The PDK used here is ASAP7 with modified .lib files: the timing, capacitance and power values were changed, while the .lef, .gds and wire RC files are unchanged. All results below are for the modified .lib, and differ from what the original PDK gives.

**src/rtl/snes_pad_sniffer_pkg.sv**
```systemverilog
// Shared constants for the SNES pad sniffer: FSM encodings, frame geometry, button combos.
// PAD_REGION_COMBO_EN adds the region-override combo constant.
package snes_pad_sniffer_pkg;

  localparam logic [1:0] StIdle  = 2'd0;
  localparam logic [1:0] StLatch = 2'd1;
  localparam logic [1:0] StShift = 2'd2;
  localparam logic [1:0] StDone  = 2'd3;

  localparam int unsigned FrameBits = 16;
  localparam logic [3:0]  IdStd     = 4'h0;

  // L+R+Select+Start
  localparam logic [11:0] ComboRst = 12'h0C0C;
`ifdef PAD_REGION_COMBO_EN
  // L+R+Select+Y
  localparam logic [11:0] ComboRegion = 12'h0C06;
`endif

  function automatic logic combo_hit(input logic [15:0] pad, input logic [11:0] combo);
    return pad[11:0] == combo;
  endfunction

endpackage

```
**src/rtl/snes_pad_sniffer_pad_edge_sync.sv**
```systemverilog
// Multi-flop synchronizer for one asynchronous pad-port line, plus rise/fall detect
// on the synchronized level.
module snes_pad_sniffer_pad_edge_sync #(
  parameter int unsigned SYNC_STAGES = 2
) (
  input  logic clk_i,
  input  logic rst_ni,
  input  logic d_i,
  output logic rise_o,
  output logic fall_o
);

  logic [SYNC_STAGES-1:0] sync_q, sync_d;
  logic                   prev_q, prev_d;

  always_comb begin
    sync_d = {sync_q[SYNC_STAGES-2:0], d_i};
    prev_d = sync_q[SYNC_STAGES-1];
  end

  always_ff @(posedge clk_i or negedge rst_ni) begin
    if (!rst_ni) begin
      sync_q <= '0;
      prev_q <= 1'b0;
    end else begin
      sync_q <= sync_d;
      prev_q <= prev_d;
    end
  end

  assign rise_o = sync_q[SYNC_STAGES-1] & ~prev_q;
  assign fall_o = ~sync_q[SYNC_STAGES-1] & prev_q;

endmodule

```
**src/rtl/snes_pad_sniffer.sv**
```systemverilog
// Passive SNES controller-port tap: rebuilds 16-bit frames, validates the ID nibble and
// detects held button combos. Define PAD_REGION_COMBO_EN for the region-toggle combo.
module snes_pad_sniffer
  import snes_pad_sniffer_pkg::*;
#(
  parameter int unsigned SYNC_STAGES = 2,
  parameter int unsigned TIMEOUT_CYC = 1024,
  parameter int unsigned HOLD_FRAMES = 60
) (
  input  logic        CLK_i,
  input  logic        NRST_i,
  input  logic        CTRL_LATCH_i,
  input  logic        CTRL_CLK_i,
  input  logic        CTRL_SDATA_i,
  output logic [15:0] pad_o,
  output logic        pad_valid_o,
  output logic        frame_err_o,
  output logic        REQ_RST_o,
  output logic        FORCE_REGION_o
);

  localparam int unsigned TmoW  = $clog2(TIMEOUT_CYC);
  localparam int unsigned HoldW = $clog2(HOLD_FRAMES + 1);

  logic latch_rise, latch_fall, pclk_rise, pclk_fall;
  logic [SYNC_STAGES-1:0] data_sync_q, data_sync_d;
  logic data_s;

  logic [1:0]      state_q, state_d;
  logic [4:0]      cnt_q, cnt_d;
  logic [15:0]     shift_q, shift_d;
  logic [TmoW-1:0] tmo_q, tmo_d;
  logic [15:0]     pad_q, pad_d;
  logic            pad_valid_q, pad_valid_d;
  logic            frame_err_q, frame_err_d;

  logic [HoldW-1:0] rst_hold_q, rst_hold_d;
  logic             rst_armed_q, rst_armed_d;
  logic             req_rst_q, req_rst_d;

  snes_pad_sniffer_pad_edge_sync #(.SYNC_STAGES(SYNC_STAGES)) u_latch_sync (
    .clk_i  (CLK_i),
    .rst_ni (NRST_i),
    .d_i    (CTRL_LATCH_i),
    .rise_o (latch_rise),
    .fall_o (latch_fall)
  );

  snes_pad_sniffer_pad_edge_sync #(.SYNC_STAGES(SYNC_STAGES)) u_clk_sync (
    .clk_i  (CLK_i),
    .rst_ni (NRST_i),
    .d_i    (CTRL_CLK_i),
    .rise_o (pclk_rise),
    .fall_o (pclk_fall)
  );

  // Same depth as the edge chains so data is sampled in step with the detected edge.
  assign data_sync_d = {data_sync_q[SYNC_STAGES-2:0], CTRL_SDATA_i};
  assign data_s      = data_sync_q[SYNC_STAGES-1];

  always_comb begin
    state_d     = state_q;
    cnt_d       = cnt_q;
    shift_d     = shift_q;
    tmo_d       = '0;
    pad_d       = pad_q;
    pad_valid_d = 1'b0;
    frame_err_d = 1'b0;
    case (state_q)
      StIdle: if (latch_rise) state_d = StLatch;
      StLatch: begin
        if (latch_rise) begin
          frame_err_d = 1'b1;
        end else if (latch_fall) begin
          shift_d = {15'd0, ~data_s};
          cnt_d   = 5'd1;
          state_d = StShift;
        end
      end
      StShift: begin
        if (latch_rise) begin
          frame_err_d = 1'b1;
          state_d     = StLatch;
        end else if (cnt_q == 5'(FrameBits)) begin
          state_d = StDone;
        end else if (tmo_q == TmoW'(TIMEOUT_CYC - 1)) begin
          frame_err_d = 1'b1;
          state_d     = StIdle;
        end else begin
          if (pclk_rise) begin
            shift_d[cnt_q[3:0]] = ~data_s;
            cnt_d               = cnt_q + 5'd1;
          end
          tmo_d = (pclk_rise | pclk_fall) ? '0 : tmo_q + TmoW'(1);
        end
      end
      default: begin
        if (shift_q[15:12] == IdStd) begin
          pad_d       = shift_q;
          pad_valid_d = 1'b1;
        end else begin
          frame_err_d = 1'b1;
        end
        state_d = latch_rise ? StLatch : StIdle;
      end
    endcase
  end

  always_comb begin
    rst_hold_d  = rst_hold_q;
    rst_armed_d = rst_armed_q;
    req_rst_d   = 1'b0;
    if (pad_valid_d) begin
      if (combo_hit(pad_d, ComboRst)) begin
        if (rst_hold_q < HoldW'(HOLD_FRAMES)) rst_hold_d = rst_hold_q + HoldW'(1);
        if (rst_armed_q && rst_hold_d == HoldW'(HOLD_FRAMES)) begin
          req_rst_d   = 1'b1;
          rst_armed_d = 1'b0;
        end
      end else begin
        rst_hold_d  = '0;
        rst_armed_d = 1'b1;
      end
    end
  end

  always_ff @(posedge CLK_i or negedge NRST_i) begin
    if (!NRST_i) begin
      data_sync_q <= '0;
      state_q     <= StIdle;
      cnt_q       <= '0;
      shift_q     <= '0;
      tmo_q       <= '0;
      pad_q       <= '0;
      pad_valid_q <= 1'b0;
      frame_err_q <= 1'b0;
      rst_hold_q  <= '0;
      rst_armed_q <= 1'b1;
      req_rst_q   <= 1'b0;
    end else begin
      data_sync_q <= data_sync_d;
      state_q     <= state_d;
      cnt_q       <= cnt_d;
      shift_q     <= shift_d;
      tmo_q       <= tmo_d;
      pad_q       <= pad_d;
      pad_valid_q <= pad_valid_d;
      frame_err_q <= frame_err_d;
      rst_hold_q  <= rst_hold_d;
      rst_armed_q <= rst_armed_d;
      req_rst_q   <= req_rst_d;
    end
  end

`ifdef PAD_REGION_COMBO_EN
  logic [HoldW-1:0] reg_hold_q, reg_hold_d;
  logic             reg_armed_q, reg_armed_d;
  logic             force_q, force_d;

  always_comb begin
    reg_hold_d  = reg_hold_q;
    reg_armed_d = reg_armed_q;
    force_d     = force_q;
    if (pad_valid_d) begin
      if (combo_hit(pad_d, ComboRegion)) begin
        if (reg_hold_q < HoldW'(HOLD_FRAMES)) reg_hold_d = reg_hold_q + HoldW'(1);
        if (reg_armed_q && reg_hold_d == HoldW'(HOLD_FRAMES)) begin
          force_d     = ~force_q;
          reg_armed_d = 1'b0;
        end
      end else begin
        reg_hold_d  = '0;
        reg_armed_d = 1'b1;
      end
    end
  end

  always_ff @(posedge CLK_i or negedge NRST_i) begin
    if (!NRST_i) begin
      reg_hold_q  <= '0;
      reg_armed_q <= 1'b1;
      force_q     <= 1'b0;
    end else begin
      reg_hold_q  <= reg_hold_d;
      reg_armed_q <= reg_armed_d;
      force_q     <= force_d;
    end
  end

  assign FORCE_REGION_o = force_q;
`else
  assign FORCE_REGION_o = 1'b0;
`endif

  assign pad_o       = pad_q;
  assign pad_valid_o = pad_valid_q;
  assign frame_err_o = frame_err_q;
  assign REQ_RST_o   = req_rst_q;

endmodule

```
**config.mk**
```make
export PLATFORM = asap7
export DESIGN_NAME = snes_pad_sniffer
export DESIGN_NICKNAME = d
export VERILOG_FILES = /design/src/rtl/snes_pad_sniffer_pkg.sv /design/src/rtl/snes_pad_sniffer_pad_edge_sync.sv /design/src/rtl/snes_pad_sniffer.sv
export SDC_FILE = /design/constraint.sdc
export NUM_CORES = 1
export LEC_CHECK = 0
export BUFFER_PORTS_ARGS = -buffer_cell BUFx2_ASAP7_75t_R
export CAP_MARGIN = 0
export CORE_AREA = 1.2 1.2 12.4 12.6
export CORNER = TC
export DETAILED_ROUTE_END_ITERATION = 12
export DIE_AREA = 0 0 13.6 13.8
export PLACE_DENSITY = 0.66
export SYNTH_ARGS = -nofsm -noshare
export SYNTH_HDL_FRONTEND = slang
export SYNTH_SLANG_ARGS = --single-unit
export TC_NLDM_LIB_FILES = /design/modified/asap7sc7p5t_AO_RVT_TT_nldm_211120.lib /design/modified/asap7sc7p5t_INVBUF_RVT_TT_nldm_220122.lib /design/modified/asap7sc7p5t_OA_RVT_TT_nldm_211120.lib /design/modified/asap7sc7p5t_SIMPLE_RVT_TT_nldm_211120.lib /design/modified/asap7sc7p5t_SEQ_RVT_TT_nldm_220123.lib
```
**constraint.sdc**
```tcl
# times in ps, capacitances in fF
create_clock -name CLK_i -period 1205 [get_ports CLK_i]
set_input_delay 120.5 -clock CLK_i [delete_from_list [all_inputs] [get_ports CLK_i]]
set_output_delay 120.5 -clock CLK_i [all_outputs]
set_load 1 [all_outputs]
```
**asap7_excerpts/config.mk**
```make
# Excerpt of asap7/config.mk
# The design's config.mk overrides what is set with ?=.
export DONT_USE_CELLS          = *x1p*_ASAP7* *xp*_ASAP7*
export DONT_USE_CELLS          += SDF* ICG*
export PLACE_DENSITY ?= 0.60
export MIN_ROUTING_LAYER       ?= M2
export MIN_CLK_ROUTING_LAYER   ?= M4
export MAX_ROUTING_LAYER       ?= M7
```
**asap7_excerpts/tech.lef**
```lef
# Excerpt of asap7/lef/asap7_tech_1x_201209.lef
LAYER M1
  TYPE ROUTING ;
  DIRECTION VERTICAL ;
  PITCH 0.036 ;
  WIDTH 0.018 ;
END M1
LAYER M2
  TYPE ROUTING ;
  DIRECTION HORIZONTAL ;
  WIDTH 0.018 ;
  PITCH 0.045 0.036 ;
END M2
LAYER M3
  TYPE ROUTING ;
  DIRECTION VERTICAL ;
  PITCH 0.036 ;
  WIDTH 0.018 ;
END M3
LAYER M4
  TYPE ROUTING ;
  DIRECTION HORIZONTAL ;
  PITCH 0.048 ;
  WIDTH 0.024 ;
END M4
LAYER M5
  TYPE ROUTING ;
  DIRECTION VERTICAL ;
  PITCH 0.048 ;
  WIDTH 0.024 ;
END M5
LAYER M6
  TYPE ROUTING ;
  DIRECTION HORIZONTAL ;
  PITCH 0.064 ;
  WIDTH 0.032 ;
END M6
LAYER M7
  TYPE ROUTING ;
  DIRECTION VERTICAL ;
  PITCH 0.064 ;
  WIDTH 0.032 ;
  TYPE ROUTING ;
  DIRECTION VERTICAL ;
END M7
# Excerpt of asap7/lef/asap7sc7p5t_28_R_1x_220121a.lef
SITE asap7sc7p5t
  CLASS CORE ;
  SIZE 0.054 BY 0.270 ;
END asap7sc7p5t
```
**asap7_excerpts/setRC.tcl**
```tcl
# Excerpt of asap7/setRC.tcl
# Resistance in kohm and capacitance in fF, per um of wire. Final timing uses extracted values instead.
set_layer_rc -layer M2 -resistance 4.62311E-02 -capacitance 1.84542E-01
set_layer_rc -layer M3 -resistance 3.63251E-02 -capacitance 1.53955E-01
set_layer_rc -layer M4 -resistance 2.03083E-02 -capacitance 1.89434E-01
set_layer_rc -layer M5 -resistance 1.93005E-02 -capacitance 1.71593E-01
set_layer_rc -layer M6 -resistance 1.18619E-02 -capacitance 1.76146E-01
set_layer_rc -layer M7 -resistance 1.25311E-02 -capacitance 1.47030E-01
set_wire_rc -signal -resistance 3.23151E-02 -capacitance 1.73323E-01
set_wire_rc -clock -resistance 5.13971E-02 -capacitance 1.44549E-01
```
**asap7_excerpts/modified/cells.lib**
```liberty
/* modified .lib: these are not the original PDK's values */
/* An excerpt, not the whole library; the values are the modified ones that the flow read. Cells:
   for some kinds of gate, the type with the most instances after synthesis of run 1. Some cells of
   the worst setup path after synthesis of run 1 are included. Some of that path's arcs have their
   delay table, with only the index points near the path's slews and loads. Where several tables fit
   an arc's edges, the slowest sets its delay; tables that set no delay on this path are left out.
   Further tables are examples, with their first few index points only. All files have the units and
   conditions of the first. Other cells, attributes and tables are omitted. */
/* /design/modified/asap7sc7p5t_AO_RVT_TT_nldm_211120.lib (modified) */
library (asap7sc7p5t_AO_RVT_TT_nldm_211120) {
  delay_model : table_lookup;
  capacitive_load_unit (1,ff);
  leakage_power_unit : "1pW";
  time_unit : "1ps";
  voltage_unit : "1V";
  nom_voltage : 0.7;
  lu_table_template (delay_template_7x7_x1) {
    variable_1 : input_net_transition;
    variable_2 : total_output_net_capacitance;
  }
  cell (AO221x1_ASAP7_75t_R) {
    area : 0.1458;
    leakage_power () {
      value : 182.23;
    }
    pin (Y) {
      direction : output;
      function : "(A1 * A2) + (B1 * B2) + (C)";
      max_capacitance : 46.08;
      timing () {
        related_pin : "A2";
        timing_sense : positive_unate;
        timing_type : combinational;
        when : "(A1 * !B1 * !B2 * !C)";
        cell_rise (delay_template_7x7_x1) {
          index_1 ("40, 80");
          index_2 ("0.72, 1.44, 2.88");
          values ( \
            "57.9365, 64.1925, 75.1414", \
            "70.1893, 76.6346, 87.7278" \
          );
        }
      }
    }
    pin (A1) {
      direction : input;
      capacitance : 0.386966;
      rise_capacitance : 0.381235;
      fall_capacitance : 0.386966;
    }
    pin (A2) {
      direction : input;
      capacitance : 0.358837;
      rise_capacitance : 0.357021;
      fall_capacitance : 0.358837;
    }
    pin (B1) {
      direction : input;
      capacitance : 0.424626;
      rise_capacitance : 0.424469;
      fall_capacitance : 0.424626;
    }
    pin (B2) {
      direction : input;
      capacitance : 0.397662;
      rise_capacitance : 0.397662;
      fall_capacitance : 0.393112;
    }
    pin (C) {
      direction : input;
      capacitance : 0.39496;
      rise_capacitance : 0.389707;
      fall_capacitance : 0.39496;
    }
  }
}
/* /design/modified/asap7sc7p5t_INVBUF_RVT_TT_nldm_220122.lib (modified) */
library (asap7sc7p5t_INVBUF_RVT_TT_nldm_211120) {
  lu_table_template (delay_template_7x7_x1) {
    variable_1 : input_net_transition;
    variable_2 : total_output_net_capacitance;
  }
  power_lut_template (power_template_7x7_x1) {
    variable_1 : input_transition_time;
    variable_2 : total_output_net_capacitance;
  }
  cell (BUFx3_ASAP7_75t_R) {
    area : 0.08748;
    leakage_power () {
      value : 425.643;
    }
    pin (Y) {
      direction : output;
      function : "A";
      max_capacitance : 92.16;
    }
    pin (A) {
      direction : input;
      capacitance : 0.554039;
      rise_capacitance : 0.554039;
      fall_capacitance : 0.554018;
    }
  }
  cell (BUFx6f_ASAP7_75t_R) {
    area : 0.1458;
    pin (Y) {
      direction : output;
      function : "A";
      max_capacitance : 184.32;
      timing () {
        related_pin : "A";
        timing_sense : positive_unate;
        timing_type : combinational;
        cell_fall (delay_template_7x7_x1) {
          index_1 ("10, 20, 40");
          index_2 ("2.88, 5.76, 11.52");
          values ( \
            "28.2973, 31.8979, 37.9258", \
            "34.0166, 37.5662, 43.5947", \
            "43.6379, 47.3637, 53.6016" \
          );
        }
      }
    }
    pin (A) {
      direction : input;
      capacitance : 1.05853;
      rise_capacitance : 1.05749;
      fall_capacitance : 1.05853;
    }
  }
  cell (INVx1_ASAP7_75t_R) {
    area : 0.04374;
    leakage_power () {
      value : 77.7614;
    }
    pin (Y) {
      direction : output;
      function : "!A";
      max_capacitance : 46.08;
      timing () {
        related_pin : "A";
        timing_sense : negative_unate;
        timing_type : combinational;
        cell_rise (delay_template_7x7_x1) {
          index_1 ("5, 10, 20");
          index_2 ("0.72, 1.44, 2.88");
          values ( \
            "8.70301, 12.4, 19.6251", \
            "10.9612, 14.636, 21.8143", \
            "14.6074, 19.2384, 26.6674" \
          );
        }
      }
      internal_power () {
        related_pin : "A";
        rise_power (power_template_7x7_x1) {
          index_1 ("5, 10");
          index_2 ("0.72, 1.44, 2.88");
          values ( \
            "0.0778086, 0.0798445, 0.0812198", \
            "0.0743917, 0.0763123, 0.0769005" \
          );
        }
      }
    }
    pin (A) {
      direction : input;
      capacitance : 0.508341;
      rise_capacitance : 0.508341;
      fall_capacitance : 0.508111;
    }
  }
}
/* /design/modified/asap7sc7p5t_OA_RVT_TT_nldm_211120.lib (modified) */
library (asap7sc7p5t_OA_RVT_TT_nldm_211120) {
  lu_table_template (delay_template_7x7_x1) {
    variable_1 : input_net_transition;
    variable_2 : total_output_net_capacitance;
  }
  power_lut_template (power_template_7x7_x1) {
    variable_1 : input_transition_time;
    variable_2 : total_output_net_capacitance;
  }
  cell (OA21x2_ASAP7_75t_R) {
    area : 0.10206;
    leakage_power () {
      value : 250.729;
    }
    pin (Y) {
      direction : output;
      function : "(A1 * B) + (A2 * B)";
      max_capacitance : 92.16;
      timing () {
        related_pin : "A1";
        timing_sense : positive_unate;
        timing_type : combinational;
        cell_rise (delay_template_7x7_x1) {
          index_1 ("5, 10, 20");
          index_2 ("1.44, 2.88");
          values ( \
            "30.5006, 35.8334", \
            "32.6998, 38.029", \
            "37.4866, 42.7348" \
          );
        }
      }
      internal_power () {
        related_pin : "B";
        when : "(!A1 * A2)";
        rise_power (power_template_7x7_x1) {
          index_1 ("5, 10");
          index_2 ("1.44, 2.88");
          values ( \
            "0.108128, 0.113353", \
            "0.105823, 0.110891" \
          );
        }
      }
    }
    pin (A1) {
      direction : input;
      capacitance : 0.482575;
      rise_capacitance : 0.476016;
      fall_capacitance : 0.482575;
    }
    pin (A2) {
      direction : input;
      capacitance : 0.508855;
      rise_capacitance : 0.508014;
      fall_capacitance : 0.508855;
    }
    pin (B) {
      direction : input;
      capacitance : 0.498209;
      rise_capacitance : 0.498209;
      fall_capacitance : 0.491647;
    }
  }
}
/* /design/modified/asap7sc7p5t_SIMPLE_RVT_TT_nldm_211120.lib (modified) */
library (asap7sc7p5t_SIMPLE_RVT_TT_nldm_211120) {
  lu_table_template (delay_template_7x7_x1) {
    variable_1 : input_net_transition;
    variable_2 : total_output_net_capacitance;
  }
  cell (AND4x1_ASAP7_75t_R) {
    area : 0.10206;
    leakage_power () {
      value : 160.302;
    }
    pin (Y) {
      direction : output;
      function : "(A * B * C * D)";
      max_capacitance : 46.08;
      timing () {
        related_pin : "A";
        timing_sense : positive_unate;
        timing_type : combinational;
        cell_rise (delay_template_7x7_x1) {
          index_1 ("5, 10");
          index_2 ("0.72, 1.44");
          values ( \
            "36.7185, 42.4698", \
            "38.2923, 44.0927" \
          );
        }
      }
    }
    pin (A) {
      direction : input;
      capacitance : 0.570835;
      rise_capacitance : 0.569724;
      fall_capacitance : 0.570835;
    }
    pin (B) {
      direction : input;
      capacitance : 0.53042;
      rise_capacitance : 0.53042;
      fall_capacitance : 0.519522;
    }
    pin (C) {
      direction : input;
      capacitance : 0.527332;
      rise_capacitance : 0.527332;
      fall_capacitance : 0.514646;
    }
    pin (D) {
      direction : input;
      capacitance : 0.545068;
      rise_capacitance : 0.545068;
      fall_capacitance : 0.53261;
    }
  }
  cell (NAND2x1_ASAP7_75t_R) {
    area : 0.08748;
    leakage_power () {
      value : 88.4984;
    }
    pin (Y) {
      direction : output;
      function : "(!A) + (!B)";
      max_capacitance : 46.08;
    }
    pin (A) {
      direction : input;
      capacitance : 0.802048;
      rise_capacitance : 0.802048;
      fall_capacitance : 0.772717;
    }
    pin (B) {
      direction : input;
      capacitance : 0.802168;
      rise_capacitance : 0.800963;
      fall_capacitance : 0.802168;
    }
  }
  cell (NAND2x2_ASAP7_75t_R) {
    area : 0.1458;
    pin (Y) {
      direction : output;
      function : "(!A) + (!B)";
      max_capacitance : 92.16;
      timing () {
        related_pin : "A";
        timing_sense : negative_unate;
        timing_type : combinational;
        cell_rise (delay_template_7x7_x1) {
          index_1 ("10, 20");
          index_2 ("1.44, 2.88, 5.76, 11.52");
          values ( \
            "20.4025, 25.4935, 35.513, 55.0353", \
            "26.5984, 31.773, 41.711, 61.2807" \
          );
        }
      }
    }
    pin (A) {
      direction : input;
      capacitance : 1.55686;
      rise_capacitance : 1.55686;
      fall_capacitance : 1.49651;
    }
    pin (B) {
      direction : input;
      capacitance : 1.65201;
      rise_capacitance : 1.65089;
      fall_capacitance : 1.65201;
    }
  }
  cell (NOR2x1_ASAP7_75t_R) {
    area : 0.08748;
    leakage_power () {
      value : 155.099;
    }
    pin (Y) {
      direction : output;
      function : "(!A * !B)";
      max_capacitance : 46.08;
      timing () {
        related_pin : "A";
        timing_sense : negative_unate;
        timing_type : combinational;
        cell_rise (delay_template_7x7_x1) {
          index_1 ("5, 10");
          index_2 ("0.72, 1.44, 2.88");
          values ( \
            "12.06, 15.7057, 22.8878", \
            "14.0138, 17.6883, 24.9077" \
          );
        }
      }
    }
    pin (A) {
      direction : input;
      capacitance : 0.781061;
      rise_capacitance : 0.75172;
      fall_capacitance : 0.781061;
    }
    pin (B) {
      direction : input;
      capacitance : 0.7934;
      rise_capacitance : 0.7934;
      fall_capacitance : 0.791474;
    }
  }
  cell (OR3x1_ASAP7_75t_R) {
    area : 0.08748;
    leakage_power () {
      value : 157.071;
    }
    pin (Y) {
      direction : output;
      function : "(A) + (B) + (C)";
      max_capacitance : 46.08;
    }
    pin (A) {
      direction : input;
      capacitance : 0.455462;
      rise_capacitance : 0.455462;
      fall_capacitance : 0.453847;
    }
    pin (B) {
      direction : input;
      capacitance : 0.425858;
      rise_capacitance : 0.417142;
      fall_capacitance : 0.425858;
    }
    pin (C) {
      direction : input;
      capacitance : 0.426078;
      rise_capacitance : 0.416549;
      fall_capacitance : 0.426078;
    }
  }
  cell (OR4x1_ASAP7_75t_R) {
    area : 0.10206;
    pin (Y) {
      direction : output;
      function : "(A) + (B) + (C) + (D)";
      max_capacitance : 46.08;
      timing () {
        related_pin : "A";
        timing_sense : positive_unate;
        timing_type : combinational;
        cell_fall (delay_template_7x7_x1) {
          index_1 ("80, 160");
          index_2 ("1.44, 2.88, 5.76");
          values ( \
            "69.5559, 78.6197, 93.4183", \
            "86.8067, 95.7122, 110.466" \
          );
        }
      }
    }
    pin (A) {
      direction : input;
      capacitance : 0.459055;
      rise_capacitance : 0.459055;
      fall_capacitance : 0.456223;
    }
    pin (B) {
      direction : input;
      capacitance : 0.424928;
      rise_capacitance : 0.416627;
      fall_capacitance : 0.424928;
    }
    pin (C) {
      direction : input;
      capacitance : 0.421788;
      rise_capacitance : 0.413512;
      fall_capacitance : 0.421788;
    }
    pin (D) {
      direction : input;
      capacitance : 0.436769;
      rise_capacitance : 0.42719;
      fall_capacitance : 0.436769;
    }
  }
  cell (TIEHIx1_ASAP7_75t_R) {
    area : 0.04374;
    leakage_power () {
      value : 1.49062;
    }
    pin (H) {
      direction : output;
      function : "1";
    }
  }
  cell (XNOR2x2_ASAP7_75t_R) {
    area : 0.16038;
    leakage_power () {
      value : 366.632;
    }
    pin (Y) {
      direction : output;
      function : "(A * B) + (!A * !B)";
      max_capacitance : 92.16;
      timing () {
        related_pin : "A";
        timing_sense : positive_unate;
        timing_type : combinational;
        when : "B";
        cell_rise (delay_template_7x7_x1) {
          index_1 ("5, 10");
          index_2 ("1.44, 2.88, 5.76");
          values ( \
            "25.9192, 30.2934, 37.8053", \
            "27.2858, 31.6594, 39.1729" \
          );
        }
      }
    }
    pin (A) {
      direction : input;
      capacitance : 1.03101;
      rise_capacitance : 1.0265;
      fall_capacitance : 1.03101;
    }
    pin (B) {
      direction : input;
      capacitance : 0.996769;
      rise_capacitance : 0.996769;
      fall_capacitance : 0.885916;
    }
  }
}
/* /design/modified/asap7sc7p5t_SEQ_RVT_TT_nldm_220123.lib (modified) */
library (asap7sc7p5t_SEQ_RVT_TT_nldm_220123) {
  lu_table_template (delay_template_7x7) {
    variable_1 : input_net_transition;
    variable_2 : total_output_net_capacitance;
  }
  power_lut_template (passive_power_template_7x1) {
    variable_1 : input_transition_time;
  }
  cell (DFFASRHQNx1_ASAP7_75t_R) {
    area : 0.37908;
    leakage_power () {
      value : 490.543;
    }
    pin (QN) {
      direction : output;
      function : "IQN";
      max_capacitance : 46.08;
      timing () {
        related_pin : "CLK";
        timing_sense : non_unate;
        timing_type : rising_edge;
        cell_fall (delay_template_7x7) {
          index_1 ("5, 10");
          index_2 ("1.44, 2.88, 5.76, 11.52");
          values ( \
            "117.429, 135.777, 162.904, 206.565", \
            "120.913, 139.27, 166.396, 210.068" \
          );
        }
      }
    }
    pin (CLK) {
      direction : input;
      capacitance : 0.342545;
      rise_capacitance : 0.342545;
      fall_capacitance : 0.341211;
      internal_power () {
        when : "(!D * !RESETN * !SETN * !QN)";
        rise_power (passive_power_template_7x1) {
          index_1 ("5, 10, 20");
          values ( \
            "0.213611, 0.211286, 0.207382" \
          );
        }
      }
    }
    pin (D) {
      direction : input;
      capacitance : 0.415642;
      rise_capacitance : 0.415642;
      fall_capacitance : 0.413479;
    }
    pin (RESETN) {
      direction : input;
      capacitance : 0.547445;
      rise_capacitance : 0.547445;
      fall_capacitance : 0.54562;
    }
    pin (SETN) {
      direction : input;
      capacitance : 0.798793;
      rise_capacitance : 0.797158;
      fall_capacitance : 0.798793;
    }
    ff (IQN,IQNN) {
      clear : "!SETN";
      clocked_on : "CLK";
      next_state : "!D";
      preset : "!RESETN";
    }
  }
}
```
The following results are with the modified .lib, not the original.
Word-level counts from Yosys, hierarchy flattened. Cells that the tools add are included.

Output and inout bits: 20. Word-level logic and storage cells: 107. Register bits after elaboration: 67. Bits of input ports: 5.

Muxes and demuxes: 49. Reductions and logical operators: 10. Add/subtract/negate cells: 3. Equal/unequal tests: 15. $lt $le $gt $ge: 3. Bitwise operators: 11.

Operators by type and width (count): $mux W16 (6); $mux W10 (5); $pmux W16 S2 (1); $mux W5 (6); $mux W12 (2); $mux W6 (4); $bwmux W16 (1); $mux W1 (14); $ne A2 B2 Y1 const B (7); $eq A12 B12 Y1 const B (1); $mux W2 (6); $add A10 B1 Y10 const B (1); $eq A10 B10 Y1 const B (1); $pmux W5 S2 (1); $reduce_and A7 Y1 (1); $add A6 B1 Y6 const B (1); $eq A6 B6 Y1 const B (1); $lt A6 B6 Y1 const B (1); $not A1 Y1 (6); $pmux W2 S3 (1); $add A5 B1 Y5 const B (1); $eq A5 B5 Y1 const B (1); $lt A4 B5 Y1 const B (1); $and A1 B1 Y1 (4); other kinds (15) (17).

Logic depth before layout (Yosys ltp). Gate-level depths: netlist of run 1.

Word-level depth: 11. Gate-level depth with buffers: 8. Mapped depth without buffers: 6.

Modules after synthesis. From an unflattened synthesis of run 1, not the netlist that was laid out.

Cells, all modules: 331. Area, all modules: 48.551 um2.

By module, submodules not included: snes_pad_sniffer (cells each 315, seq. area each 23.124 um2, area each 45.460 um2, times used 1); snes_pad_sniffer_pad_edge_sync (cells each 8, seq. area each 1.137 um2, area each 1.545 um2, times used 2).

Worst setup path after synthesis of run 1. OpenSTA, ideal clock, no wires.

Path type: reg2reg. Start: register tmo_q[0]. End: register shift_q[10]. Period minus slack after synthesis: 543.8 ps. Data required time: 1166.3 ps. Library setup time: 38.7 ps. Path buffers: 2. Setup slack: 661.2 ps. Data arrival time: 505.1 ps. Stages on the path, launching flop included: 8. Cell sequence: DFFASRHQNx1 > OR4x1 > OR3x1 > AO32x1 > BUFx6f > NAND2x2 > AO221x1 > BUFx3.

Cells in the longest elaborated chain, start to end: 3.

Ends and longest elaborated chain: from (decl) (RTL line snes_pad_sniffer.sv:32) `logic [TmoW-1:0] tmo_q, tmo_d;`; from (signal assigned) (RTL line snes_pad_sniffer.sv:145) `tmo_q <= tmo_d;`; $eq A10 B10 Y1 (RTL line snes_pad_sniffer.sv:86) `end else if (tmo_q == TmoW'(TIMEOUT_CYC - 1)) begin`; $ne A2 B2 Y1 (no source line); $reduce_and A7 Y1 (no source line); to (signal assigned) (RTL line snes_pad_sniffer.sv:144) `shift_q <= shift_d;`; to (decl) (RTL line snes_pad_sniffer.sv:31) `logic [15:0] shift_q, shift_d;`.

Every way passes these cells. A chain may end at the register's enable or synchronous reset.

Worst setup path after layout of run 1.
Start: register state_q[0]. End: register rst_hold_q[0].

Cells in the longest elaborated chain, start to end: 5. Elaborated cells between the ends (all ways): 8. Classes of those cells: 3 x eq/ne; 3 x mux; 2 x reduce/logical.

Ends and longest elaborated chain: from (decl) (RTL line snes_pad_sniffer.sv:29) `logic [1:0] state_q, state_d;`; from (signal assigned) (RTL line snes_pad_sniffer.sv:130) `state_q <= StIdle;`; from (signal assigned) (RTL line snes_pad_sniffer.sv:142) `state_q <= state_d;`; $eq A2 B2 Y1, or another cell as far along (RTL line snes_pad_sniffer.sv:69) `case (state_q)`; $reduce_or A3 Y1 (no source line) *; $mux W12 (RTL line snes_pad_sniffer.sv:69); $eq A12 B12 Y1 (RTL line snes_pad_sniffer_pkg.sv:21) `return pad[11:0] == combo;`; $mux W6 (RTL line snes_pad_sniffer.sv:114) `if (combo_hit(pad_d, ComboRst)) begin`; to (signal assigned) (RTL line snes_pad_sniffer.sv:149) `rst_hold_q <= rst_hold_d;`; to (decl) (RTL line snes_pad_sniffer.sv:37) `logic [HoldW-1:0] rst_hold_q, rst_hold_d;`.

Mark *: on every way between the ends. The rest lies on a longest branch, timed or not.

The excerpt's cells in the synthesized netlist of run 1.
Instances and area: DFFASRHQNx1 (count 67, total area 25.398 um2); INVx1 (count 59, total area 2.581 um2); NAND2x1 (count 28, total area 2.449 um2); OA21x2 (count 25, total area 2.552 um2); AND4x1 (count 18, total area 1.837 um2); OR3x1 (count 18, total area 1.575 um2); BUFx3 (count 15, total area 1.312 um2); NOR2x1 (count 10, total area 0.875 um2); AO221x1 (count 9, total area 1.312 um2); OR4x1 (count 7, total area 0.714 um2); XNOR2x2 (count 3, total area 0.481 um2); BUFx6f (count 2, total area 0.292 um2); NAND2x2 (count 1, total area 0.146 um2); TIEHIx1 (count 1, total area 0.044 um2); other types (20) (count 107, total area 11.008 um2); all cells (count 370, total area 52.575 um2).

Worst setup path after synthesis of run 1, arc by arc. OpenSTA, ideal clock, no wires.

Path type: reg2reg. Clock arrival at the launching flip-flop: 0.0 ps.

Arcs: DFFASRHQNx1 (arc CLK -> QN, edges rise -> fall, input slew 0.0 ps, fanout 6, output load 3.80 fF, cell delay 141.0 ps); OR4x1 (arc A -> Y, edges fall -> fall, input slew 88.9 ps, fanout 4, output load 2.85 fF, cell delay 80.3 ps); OR3x1 (arc A -> Y, edges fall -> fall, input slew 39.1 ps, fanout 5, output load 2.33 fF, cell delay 54.9 ps); AO32x1 (arc A2 -> Y, edges fall -> fall, input slew 30.0 ps, fanout 1, output load 1.06 fF, cell delay 61.2 ps); BUFx6f (arc A -> Y, edges fall -> fall, input slew 27.0 ps, fanout 7, output load 4.78 fF, cell delay 39.7 ps); NAND2x2 (arc A -> Y, edges fall -> rise, input slew 17.0 ps, fanout 9, output load 4.26 fF, cell delay 34.7 ps); AO221x1 (arc A2 -> Y, edges rise -> rise, input slew 59.7 ps, fanout 1, output load 0.55 fF, cell delay 62.5 ps); BUFx3 (arc A -> Y, edges rise -> rise, input slew 22.0 ps, fanout 1, output load 0.42 fF, cell delay 30.8 ps).

Data arrival time: 505.1 ps. Data required time: 1166.3 ps. Setup slack: 661.2 ps.

The following results are with the modified .lib, not the original.
==> reports/qor.yml, run 1 <==
sta:
  rsz0062_at_grt: "false"
  maxSlewHeadroom: 0.396
  finClkSkew_ps: 5.58
  slew_violations: 0
  fin_crit_ps: 656
  hold_viol_final: 0
  fin_crit_sh: 0.544
  fin_setup_tns_ps: 0
  fmax_mhz: 1530
  setup_viol: 0
  worst_slack_ps: 549
  tightest_slew_ps: 193
synthesis:
  ys.flop_type: "DFFASRHQNx1"
  ys_ff_latch: 67
  synth_cell_types: 34
  synth_top_area_share: 0.483
  yosysSeqAreaShare: 0.483
  ys.warnings.count: 1
  syn_area_per_cell_um2: 0.142
  ys_top_cells_by_area: "DFFASRHQNx1 48%, INVx1 4.9%, OA21x2 4.9%"
  synthCells: 370
  netlist_area_um2: 52.6
  synthArstFlopShare: 1.00
  yosysTopAreaCell: "DFFASRHQNx1"
power_and_ir_drop:
  power_w: 0.000125
  ir_worst_vdd_v: 0.00116
  power_density_nw_per_um2: 2120
  p_leak_nw: 64.0
detailed_routing:
  wirelength_um: 897
  drt_iter0_markers: 63
  num_vias: 3448
  via_per_inst: 6.52
  wire_per_inst_um: 1.70
  drc: 0
  drt_first_pass_iters: 3
  detail-route-antenna-nets: 0
placed_design:
  pre_cts_ws_ps: 544
  port_buffers: 23
  placed_area_um2: 57.0
  dp_hpwl_um: 640
  place_congestion: 0.574
die:
  die_y_um: 13.8
  core_area_um2: 123
  die_area_um2: 188
  rows: 41
  io_pins: 25
  start_util: 0.427
  die_w_um: 13.6
clocking:
  cts_tree: "done"
  insertion_delay_ps: 100
  clk_pin_slew_ps: 31
  postCtsSetupBuffers: 0
  clockBufferDepth: 2
  h-tree-depth: 3
  cts.sinks: 67
  cts_made_buffers: 9
  cts_resized: 0
  clockRootBuffer: "BUFx4"
global_route:
  gr-total-overflow: 0
  grtUsageTotal: 0.0622
  grt_pass1_wl_um: 1530
  grt_pass1_vias: 3186
  grt_max_degree: 39
cells_and_area:
  final_nets: 448
  layout-drive-gt1-share: 0.253
  syn2layout_area_growth_pct: 12.0
  design_area_um2: 58.9
  insertedDiodeCount: 0
  nFillCells: 611
worst_hold_path:
  hold_path.class: "input port to async pin"
worst_setup_path:
  critPathLaunchType: "flip-flop"
  endpoint_kind: "flip-flop"
  worstPathMaxFanout: 26
  r2r_start: "state_q[0]$_DFFE_PN0P_"
  critPathRequiredTime_ps: 1270
  r2r-end: "rst_hold_q[0]$_DFFE_PN0P_"
  r2r_slack_ps: 549
  critical_path_arrival_ps: 720
  worstSetupPathType: "flip-flop to flip-flop"
  rr_worst_depth: 6
flow_run:
  max-cap-violations: 0
outcome:
  status: "finished, final reports clean"
[sequential cells by signal, summed over array words and instances, names as in the netlist]
register             count
pad_o                   16
shift_q                 16
tmo_q                   10
rst_hold_q               6
cnt_q                    5
data_sync_q              2
state_q                  2
u_clk_sync.sync_q        2
u_latch_sync.sync_q      2
REQ_RST_o                1
frame_err_o              1
pad_valid_o              1
rst_armed_q              1
u_clk_sync.prev_q        1
u_latch_sync.prev_q      1
[repair_timing]
action,4_1_cts,5_1_grt
hold buffers,0,3
setup endpoints to repair,0,0
hold endpoints to repair,0,3
[worst max-delay path: stages, from the launching register on]
cell and delay, ps:
DFFASRHQNx1 170, OR5x1 124, INVx1 71, BUFx3 91, AND3x1 75, AND4x1 50, AO221x1 38
[cells in the final DEF (no fill, tap or decap), drive strengths merged, types with 4 or more instances in the layout]
master / count
INV: 60
OR2: 5
AND5: 5
AO32: 5
AO221: 9
AO21: 8
OA211: 12
NAND2: 29
OR3: 18
AND2: 18
OR4: 7
TIEHI: 67
BUF: 42
NOR2: 10
AND3: 14
OAI21: 6
AO22: 4
OA21: 25
AND4: 18
DFFASRHQN: 67
[worst max path at each step]
| stage | start | to | cells after the start |
|---|---|---|---|
| 3_5_place_dp | state_q[1]$_DFFE_PN0P_ | rst_hold_q[0]$_DFFE_PN0P_ | 6 |
| 6_report | state_q[0]$_DFFE_PN0P_ | rst_hold_q[0]$_DFFE_PN0P_ | 6 |
| 2_1_floorplan | tmo_q[0]$_DFF_PN0_ | shift_q[10]$_DFFE_PN0P_ | 7 |
| 4_1_cts | state_q[0]$_DFFE_PN0P_ | rst_hold_q[0]$_DFFE_PN0P_ | 6 |
| 3_3_place_gp | state_q[1]$_DFFE_PN0P_ | rst_hold_q[0]$_DFFE_PN0P_ | 6 |
| 5_1_grt | state_q[0]$_DFFE_PN0P_ | rst_hold_q[0]$_DFFE_PN0P_ | 6 |
[stage by stage]
stage | utilization | hold WS (ps) | instances
floorplan | - | 66.6 | 436
global placement | 0.463 | 90.7 | 511
detailed placement | 0.463 | 91.3 | 511
CTS | 0.477 | 2.51 | 526
global route | 0.478 | 5.84 | 529
finish | 0.478 | 6.53 | 529
[cells in the mapped netlist, types with 3 or more instances]
library cell	count
OR2x2	5
XNOR2x2	3
OR3x1	18
AOI21x1	3
AND4x1	18
NAND2x1	28
AO21x1	8
OAI21x1	6
OA21x2	25
OA211x2	12
NOR2x1	10
AND3x1	14
AO32x1	5
AND2x2	18
AND5x1	5
AO221x1	9
OR4x1	7
BUFx2	15
INVx1	59
DFFASRHQNx1	67
BUFx3	15
[area by class of cell]
type	instances	area, µm²	area share
Tap cell	82	2.39	0.0406
Timing Repair Buffer	28	2.07	0.0351
Tie cell	68	2.97	0.0505
Multi-Input combinational cell	210	21.8	0.370
Clock inverter	1	0.0875	0.00149
Sequential cell	67	25.4	0.431
Inverter	59	2.58	0.0438
Clock buffer	14	1.59	0.0270
[cells by family after synthesis]
| family | after synthesis | synth area share |
|---|---|---|
| and+or+nand+nor | 127 | 0.225 |
| DFF | 67 | 0.483 |
| xor gates and xnor gates | 5 | 0.0153 |
| buffers and inverters | 91 | 0.100 |
| other | 2 | 0.00166 |
| AOI/OAI and AO/OA | 78 | 0.175 |
[where the power goes]
part / switching (W) / internal (W) / leakage [nW]
registers: 0.00000576 / 0.0000455 / 17.7
clock network: 0.0000184 / 0.0000185 / 4.16
logic: 0.0000226 / 0.0000142 / 42.1
[per-layer routing]
metal  GRT usage  vias to the layer above  wire length (µm)
M1             -                     1329                 -
M2         0.151                     1927               357
M3         0.118                      172               437
M4        0.0208                       20                80
M5        0.0181                        0                20
M6             0                        0                 0
M7             0                        -                 0
No activity file was read; power rests on OpenSTA's default activity.
==> run 2: changes to the inputs <==
==> constraint.sdc (replaced) <==
# times in ps, capacitances in fF
create_clock -name CLK_i -period 670 [get_ports CLK_i]
set_input_delay 67 -clock CLK_i [delete_from_list [all_inputs] [get_ports CLK_i]]
set_output_delay 67 -clock CLK_i [all_outputs]
set_load 1 [all_outputs]
The following results are with the modified .lib, not the original.
==> run 2 against run 1 <==
Fmax rose by 13%; non-clock buffer count rose by 13; via count rose by 3.5%; clock power rose by 83%; first-iteration DRC count rose by 38%; design area rose by 1.8%; power rose by 83%; sequential share of layout area fell by 0.78 points; routed wire length rose by 2.6%; final cell count rose by 2.6%; combinational power rose by 93%.
==> reports/qor.yml, run 2 (same netlist as run 1, synthesis figures left out) <==
outcome:
  status: "finished, final reports clean"
global_route:
  gr-total-overflow: 0
  grtUsageTotal: 0.0631
  grt_pass1_vias: 3247
  grt_max_degree: 39
  grt_pass1_wl_um: 1530
worst_setup_path:
  critPathLaunchType: "flip-flop"
  critical_path_arrival_ps: 677
  critPathRequiredTime_ps: 766
  crit_slowest_cell: "DFFASRHQNx1"
  critical_path.startpoint: "tmo_q[0]$_DFF_PN0_"
  cpMostUsedCell: "AO32x1"
  worstSetupPathType: "flip-flop to flip-flop"
  crit_chain: "OR4x1, OR3x1, AO32x1, BUFx3, AND5x1, AO32x1"
  r2r_start: "tmo_q[0]$_DFF_PN0_"
  worstPathMaxFanout: 12
  cp_num_buf_inv: 1
  critical_path.top_delay_family: "simple AND/OR/NAND/NOR gates"
  slowest_delay_ps: 166
  endpoint_kind: "flip-flop"
power_and_ir_drop:
  p_leak_nw: 67.1
  ir_worst_vdd_v: 0.00272
  switching_share: 0.381
  p_clk_frac: 0.295
  power_frac_seq: 0.394
  power_density_nw_per_um2: 3810
  combPwrFrac: 0.311
  switchingPower_w: 0.0000871
  internal-power_w: 0.000141
cells_and_area:
  layout-drive-gt1-share: 0.275
  insertedDiodeCount: 0
  syn2layout_area_growth_pct: 14.1
  layout_common_cells: "67 x DFFASRHQNx1, 67 x TIEHIx1, 59 x INVx1"
  final_nets: 461
sta:
  finClkSkew_ps: 6.43
  maxSlewHeadroom: 0.387
  hold_viol_final: 0
  fin_crit_ps: 581
  fmax_mhz: 1720
  fin_setup_tns_ps: 0
  slew_violations: 0
  fin_crit_sh: 0.867
  setup_viol: 0
  tightest_slew_ps: 196
  timing.hold.ws_ps: 8.76
  rsz0062_at_grt: "false"
die:
  core_area_um2: 123
  die_area_um2: 188
  start_util: 0.427
  die_y_um: 13.8
  die_w_um: 13.6
  io_pins: 25
  rows: 41
detailed_routing:
  drt_first_pass_iters: 4
  drt_iter0_markers: 87
  detail-route-antenna-nets: 0
  wire_per_inst_um: 1.69
  wirelength_um: 920
  num_vias: 3567
  via_per_inst: 6.57
  drc: 0
clocking:
  cts.sinks: 67
  clockBufferDepth: 2
  insertion_delay_ps: 104
  h-tree-depth: 3
  clockRootBuffer: "BUFx4"
  clk_pin_slew_ps: 30
  cts_resized: 0
  cts_tree: "done"
  cts_made_buffers: 9
worst_hold_path:
  hp-start: "CTRL_LATCH_i"
  hold_path.class: "input port to flip-flop"
placed_design:
  dp_hpwl_um: 653
  place_congestion: 0.568
  port_buffers: 23
flow_run:
  max-cap-violations: 0
==> run 2: cell count changes in the layout (fill, tap and decap cells not counted) <==
cell    change
BUFx2       +6
BUFx3       +6
BUFx6f      +1
BUFx8       -1
INVx3       +2
==> run 2: worst paths after layout <==
path | to | slack, ps | cells past startpoint
min in group asynchronous | rst_armed_q$_DFFE_PN1P_ | 15 | 4
setup / recovery | shift_q[7]$_DFFE_PN0P_ | 89 | 6
max in group asynchronous | rst_hold_q[1]$_DFFE_PN0P_ | 539 | 5
hold reg to reg | data_sync_q[1]$_DFF_PN0_ | 89 | 1
setup reg to reg | shift_q[7]$_DFFE_PN0P_ | 89 | 6
hold / removal | u_latch_sync.sync_q[0]$_DFF_PN0_ | 9 | 3
==> run 2: power by group through the flow <==
stage	sequential (W)	clock (W)	combinational, W
final	0.0000899	0.0000674	0.0000711
after global routing	0.0000909	0.0000730	0.0000772
after CTS	0.0000899	0.0000691	0.0000718
after detailed placement	0.0000923	0	0.0000707
after global placement	0.0000919	0	0.0000704
after floorplan	0.0000906	0	0.0000533
==> run 2: what timing repair did <==
action / CTS / global route
endpoints found under the hold margin: 31 / 0
setup buffers: 0 / 0
hold buffers: 10 / 0
==> run 2: metrics by stage <==
step / std cells / total power, W / utilization / cell area (µm²) / setup slack, ps
6_report: 543 / 0.000228 / 0.487 / 60.0 / 89.0
4_1_cts: 543 / 0.000231 / 0.487 / 60.0 / 95.0
2_1_floorplan: 436 / 0.000144 / - / 55.5 / 126
3_3_place_gp: 517 / 0.000162 / 0.467 / 57.5 / 105
3_5_place_dp: 517 / 0.000163 / 0.467 / 57.5 / 97.8
5_1_grt: 543 / 0.000241 / 0.487 / 60.0 / 73.7
==> run 2: layout make-up <==
cell class,count,area (µm²)
fillers,662,63.2
clock buffers,13,1.49
well taps,82,2.39
clock inverters,3,0.233
multi-input cells,210,21.8
flip-flops and latches,67,25.4
repair buffers,41,3.11
tie cells,68,2.97
inverters,59,2.58
==> run 2: tightest hold or removal path, stage by stage <==
cell and delay, ps:
BUFx2 23, BUFx2 29, BUFx2 29
==> run 2: metal layers <==
| metal | vias up | routed length (µm) | global-route usage |
|---|---|---|---|
| M7 | - | 0 | 0 |
| M6 | 0 | 0 | 0 |
| M5 | 0 | 25 | 0.0222 |
| M4 | 29 | 81 | 0.0253 |
| M3 | 171 | 447 | 0.116 |
| M2 | 2011 | 365 | 0.149 |
| M1 | 1356 | - | - |
==> run 3: changes to the inputs <==
--- a/config.mk
+++ b/config.mk
@@ -7,11 +7,12 @@
 export LEC_CHECK = 0
 export BUFFER_PORTS_ARGS = -buffer_cell BUFx2_ASAP7_75t_R
 export CAP_MARGIN = 0
-export CORE_AREA = 1.2 1.2 12.4 12.6
+export CORE_AREA = 1.2 1.2 12.8 13
 export CORNER = TC
 export DETAILED_ROUTE_END_ITERATION = 12
-export DIE_AREA = 0 0 13.6 13.8
-export PLACE_DENSITY = 0.66
+export DIE_AREA = 0 0 14 14.2
+export PLACE_DENSITY = 0.63
+export SLEW_MARGIN = 20
 export SYNTH_ARGS = -nofsm -noshare
 export SYNTH_HDL_FRONTEND = slang
 export SYNTH_SLANG_ARGS = --single-unit
The following results are with the modified .lib, not the original.
==> run 3 against run 2 <==
Critical path depth is 2 lower; non-clock buffer count rose by 2; power is 0.64% lower; first-iteration DRC count up 6.9%; routed wire length unchanged; clock power fell by 2%; flip-flop and latch count stayed put; design area is 0.36% higher; largest power group unchanged.
==> reports/qor.yml, run 3 (same netlist as run 1, synthesis figures left out) <==
sta:
  hold_viol_final: 0
  fin_crit_sh: 0.860
  maxSlewHeadroom: 0.372
  slew_violations: 0
  fmax_mhz: 1740
  setup_viol: 0
  fin_crit_ps: 576
  timing.hold.ws_ps: 9.09
  finClkSkew_ps: 5.66
  fin_setup_tns_ps: 0
  rsz0062_at_grt: "false"
  tightest_slew_ps: 201
clocking:
  clockBufferDepth: 2
  cts_tree: "done"
  cts.sinks: 67
  h-tree-depth: 3
  postCtsSetupBuffers: 0
  insertion_delay_ps: 102
  cts_made_buffers: 9
  clk_pin_slew_ps: 31
  clockRootBuffer: "BUFx4"
detailed_routing:
  num_vias: 3545
  m3_length_um: 447
  m4_length_um: 67
  drc: 0
  detail-route-antenna-nets: 0
  wirelength_um: 920
  wl_m2_um: 379
  via_per_inst: 6.46
  drt_first_pass_iters: 2
  wire_per_inst_um: 1.68
  drt_iter0_markers: 93
die:
  rows: 43
  core_area_um2: 134
  die_y_um: 14.2
  start_util: 0.392
  io_pins: 25
  die_area_um2: 199
  die_w_um: 14
global_route:
  grt_pass1_wl_um: 1530
  grt_pass1_vias: 3272
  grtUsageTotal: 0.0601
  grt_max_degree: 38
  gr-total-overflow: 0
cells_and_area:
  regArea_um2: 25.4
  nFillCells: 685
  utilization: 0.449
  layout-drive-gt1-share: 0.279
  layout_common_cells: "67 x DFFASRHQNx1, 67 x TIEHIx1, 59 x INVx1"
  syn2layout_area_growth_pct: 14.5
  final_nets: 463
  insertedDiodeCount: 0
  multi_input_area_um2: 21.8
power_and_ir_drop:
  p_clk_frac: 0.290
  switching_share: 0.381
  switchingPower_w: 0.0000864
  ir_worst_vdd_v: 0.00102
  power_density_nw_per_um2: 3770
  p_leak_nw: 67.2
  internal-power_w: 0.000141
  combPwrFrac: 0.316
  power_frac_seq: 0.394
worst_setup_path:
  crit_slowest_cell: "DFFASRHQNx1"
  worstPathMaxFanout: 24
  cp_num_buf_inv: 0
  worstSetupPathType: "flip-flop to flip-flop"
  critical_path_arrival_ps: 643
  critPathRequiredTime_ps: 736
  critPathLaunchType: "flip-flop"
  crit_chain: "AND2x2, AOI21x1, NAND2x2, AO221x1"
  endpoint_kind: "flip-flop"
  critical_path.top_delay_family: "simple AND/OR/NAND/NOR gates"
  slowest_delay_ps: 166
placed_design:
  place_congestion: 0.566
  port_buffers: 23
  dp_hpwl_um: 655
outcome:
  status: "finished, final reports clean"
flow_run:
  max-cap-violations: 0
worst_hold_path:
  hold_path.class: "input port to flip-flop"
## run 3: cell types whose count changed in the layout (fill, tap and decap cells not counted)
cell    change
BUFx8       -1
INVx3       +1
BUFx6f      +1
BUFx2       +2
INVx4       -1
## run 3: repair_timing
action                    CTS  global route
hold endpoints to repair   32             2
hold buffers               10             2
gates resized for setup     0             0
## run 3: path summary, 6_finish.rpt
path                                           from                              to  slack (ps)  cells after the start
setup reg to reg             state_q[0]$_DFFE_PN0P_          shift_q[4]$_DFFE_PN0P_          94                      4
setup / recovery             state_q[0]$_DFFE_PN0P_          shift_q[4]$_DFFE_PN0P_          94                      4
min in group asynchronous                    NRST_i         rst_armed_q$_DFFE_PN1P_          14                      4
hold reg to reg            data_sync_q[0]$_DFF_PN0_        data_sync_q[1]$_DFF_PN0_          89                      1
hold / removal                           CTRL_CLK_i  u_clk_sync.sync_q[0]$_DFF_PN0_           9                      3
max in group asynchronous                    NRST_i              tmo_q[9]$_DFF_PN0_         542                      5
## run 3: worst min-delay path, stage by stage
cell	delay, ps
BUFx2	23
BUFx2	29
BUFx2	29
## run 3: power by group through the flow
stage | Combinational (W) | Sequential, W | Clock (W)
global route | 0.0000774 | 0.0000905 | 0.0000715
finish | 0.0000717 | 0.0000895 | 0.0000658
global placement | 0.0000705 | 0.0000919 | 0
CTS | 0.0000722 | 0.0000896 | 0.0000679
detailed placement | 0.0000711 | 0.0000920 | 0
floorplan | 0.0000533 | 0.0000906 | 0
## run 3: routing by layer
layer | part of all wire | vias up | GRT usage
M1 | - | 1360 | -
M2 | 0.41 | 2016 | 0.136
M3 | 0.49 | 141 | 0.116
M4 | 0.073 | 28 | 0.0198
M5 | 0.027 | 0 | 0.0237
M6 | 0 | 0 | 0
M7 | 0 | - | 0
## run 3: area by class of cell
class,count,share of cell area
clock buffers,13,0.0242
tie cells,68,0.0494
well taps,86,0.0417
multi-input cells,210,0.362
clock inverters,3,0.00363
flip-flops and latches,67,0.422
inverters,59,0.0429
repair buffers,43,0.0540
## run 3: per-stage QoR
| step | cell area (µm²) | cells | power (W) | setup slack [ps] |
|---|---|---|---|---|
| 6_report | 60.2 | 549 | 0.000227 | 93.9 |
| 5_1_grt | 60.2 | 549 | 0.000239 | 72.9 |
| 4_1_cts | 60.1 | 547 | 0.000230 | 97.4 |
| 3_5_place_dp | 57.6 | 521 | 0.000163 | 97.3 |
| 3_3_place_gp | 57.6 | 521 | 0.000162 | 107 |
| 2_1_floorplan | 55.5 | 436 | 0.000144 | 126 |
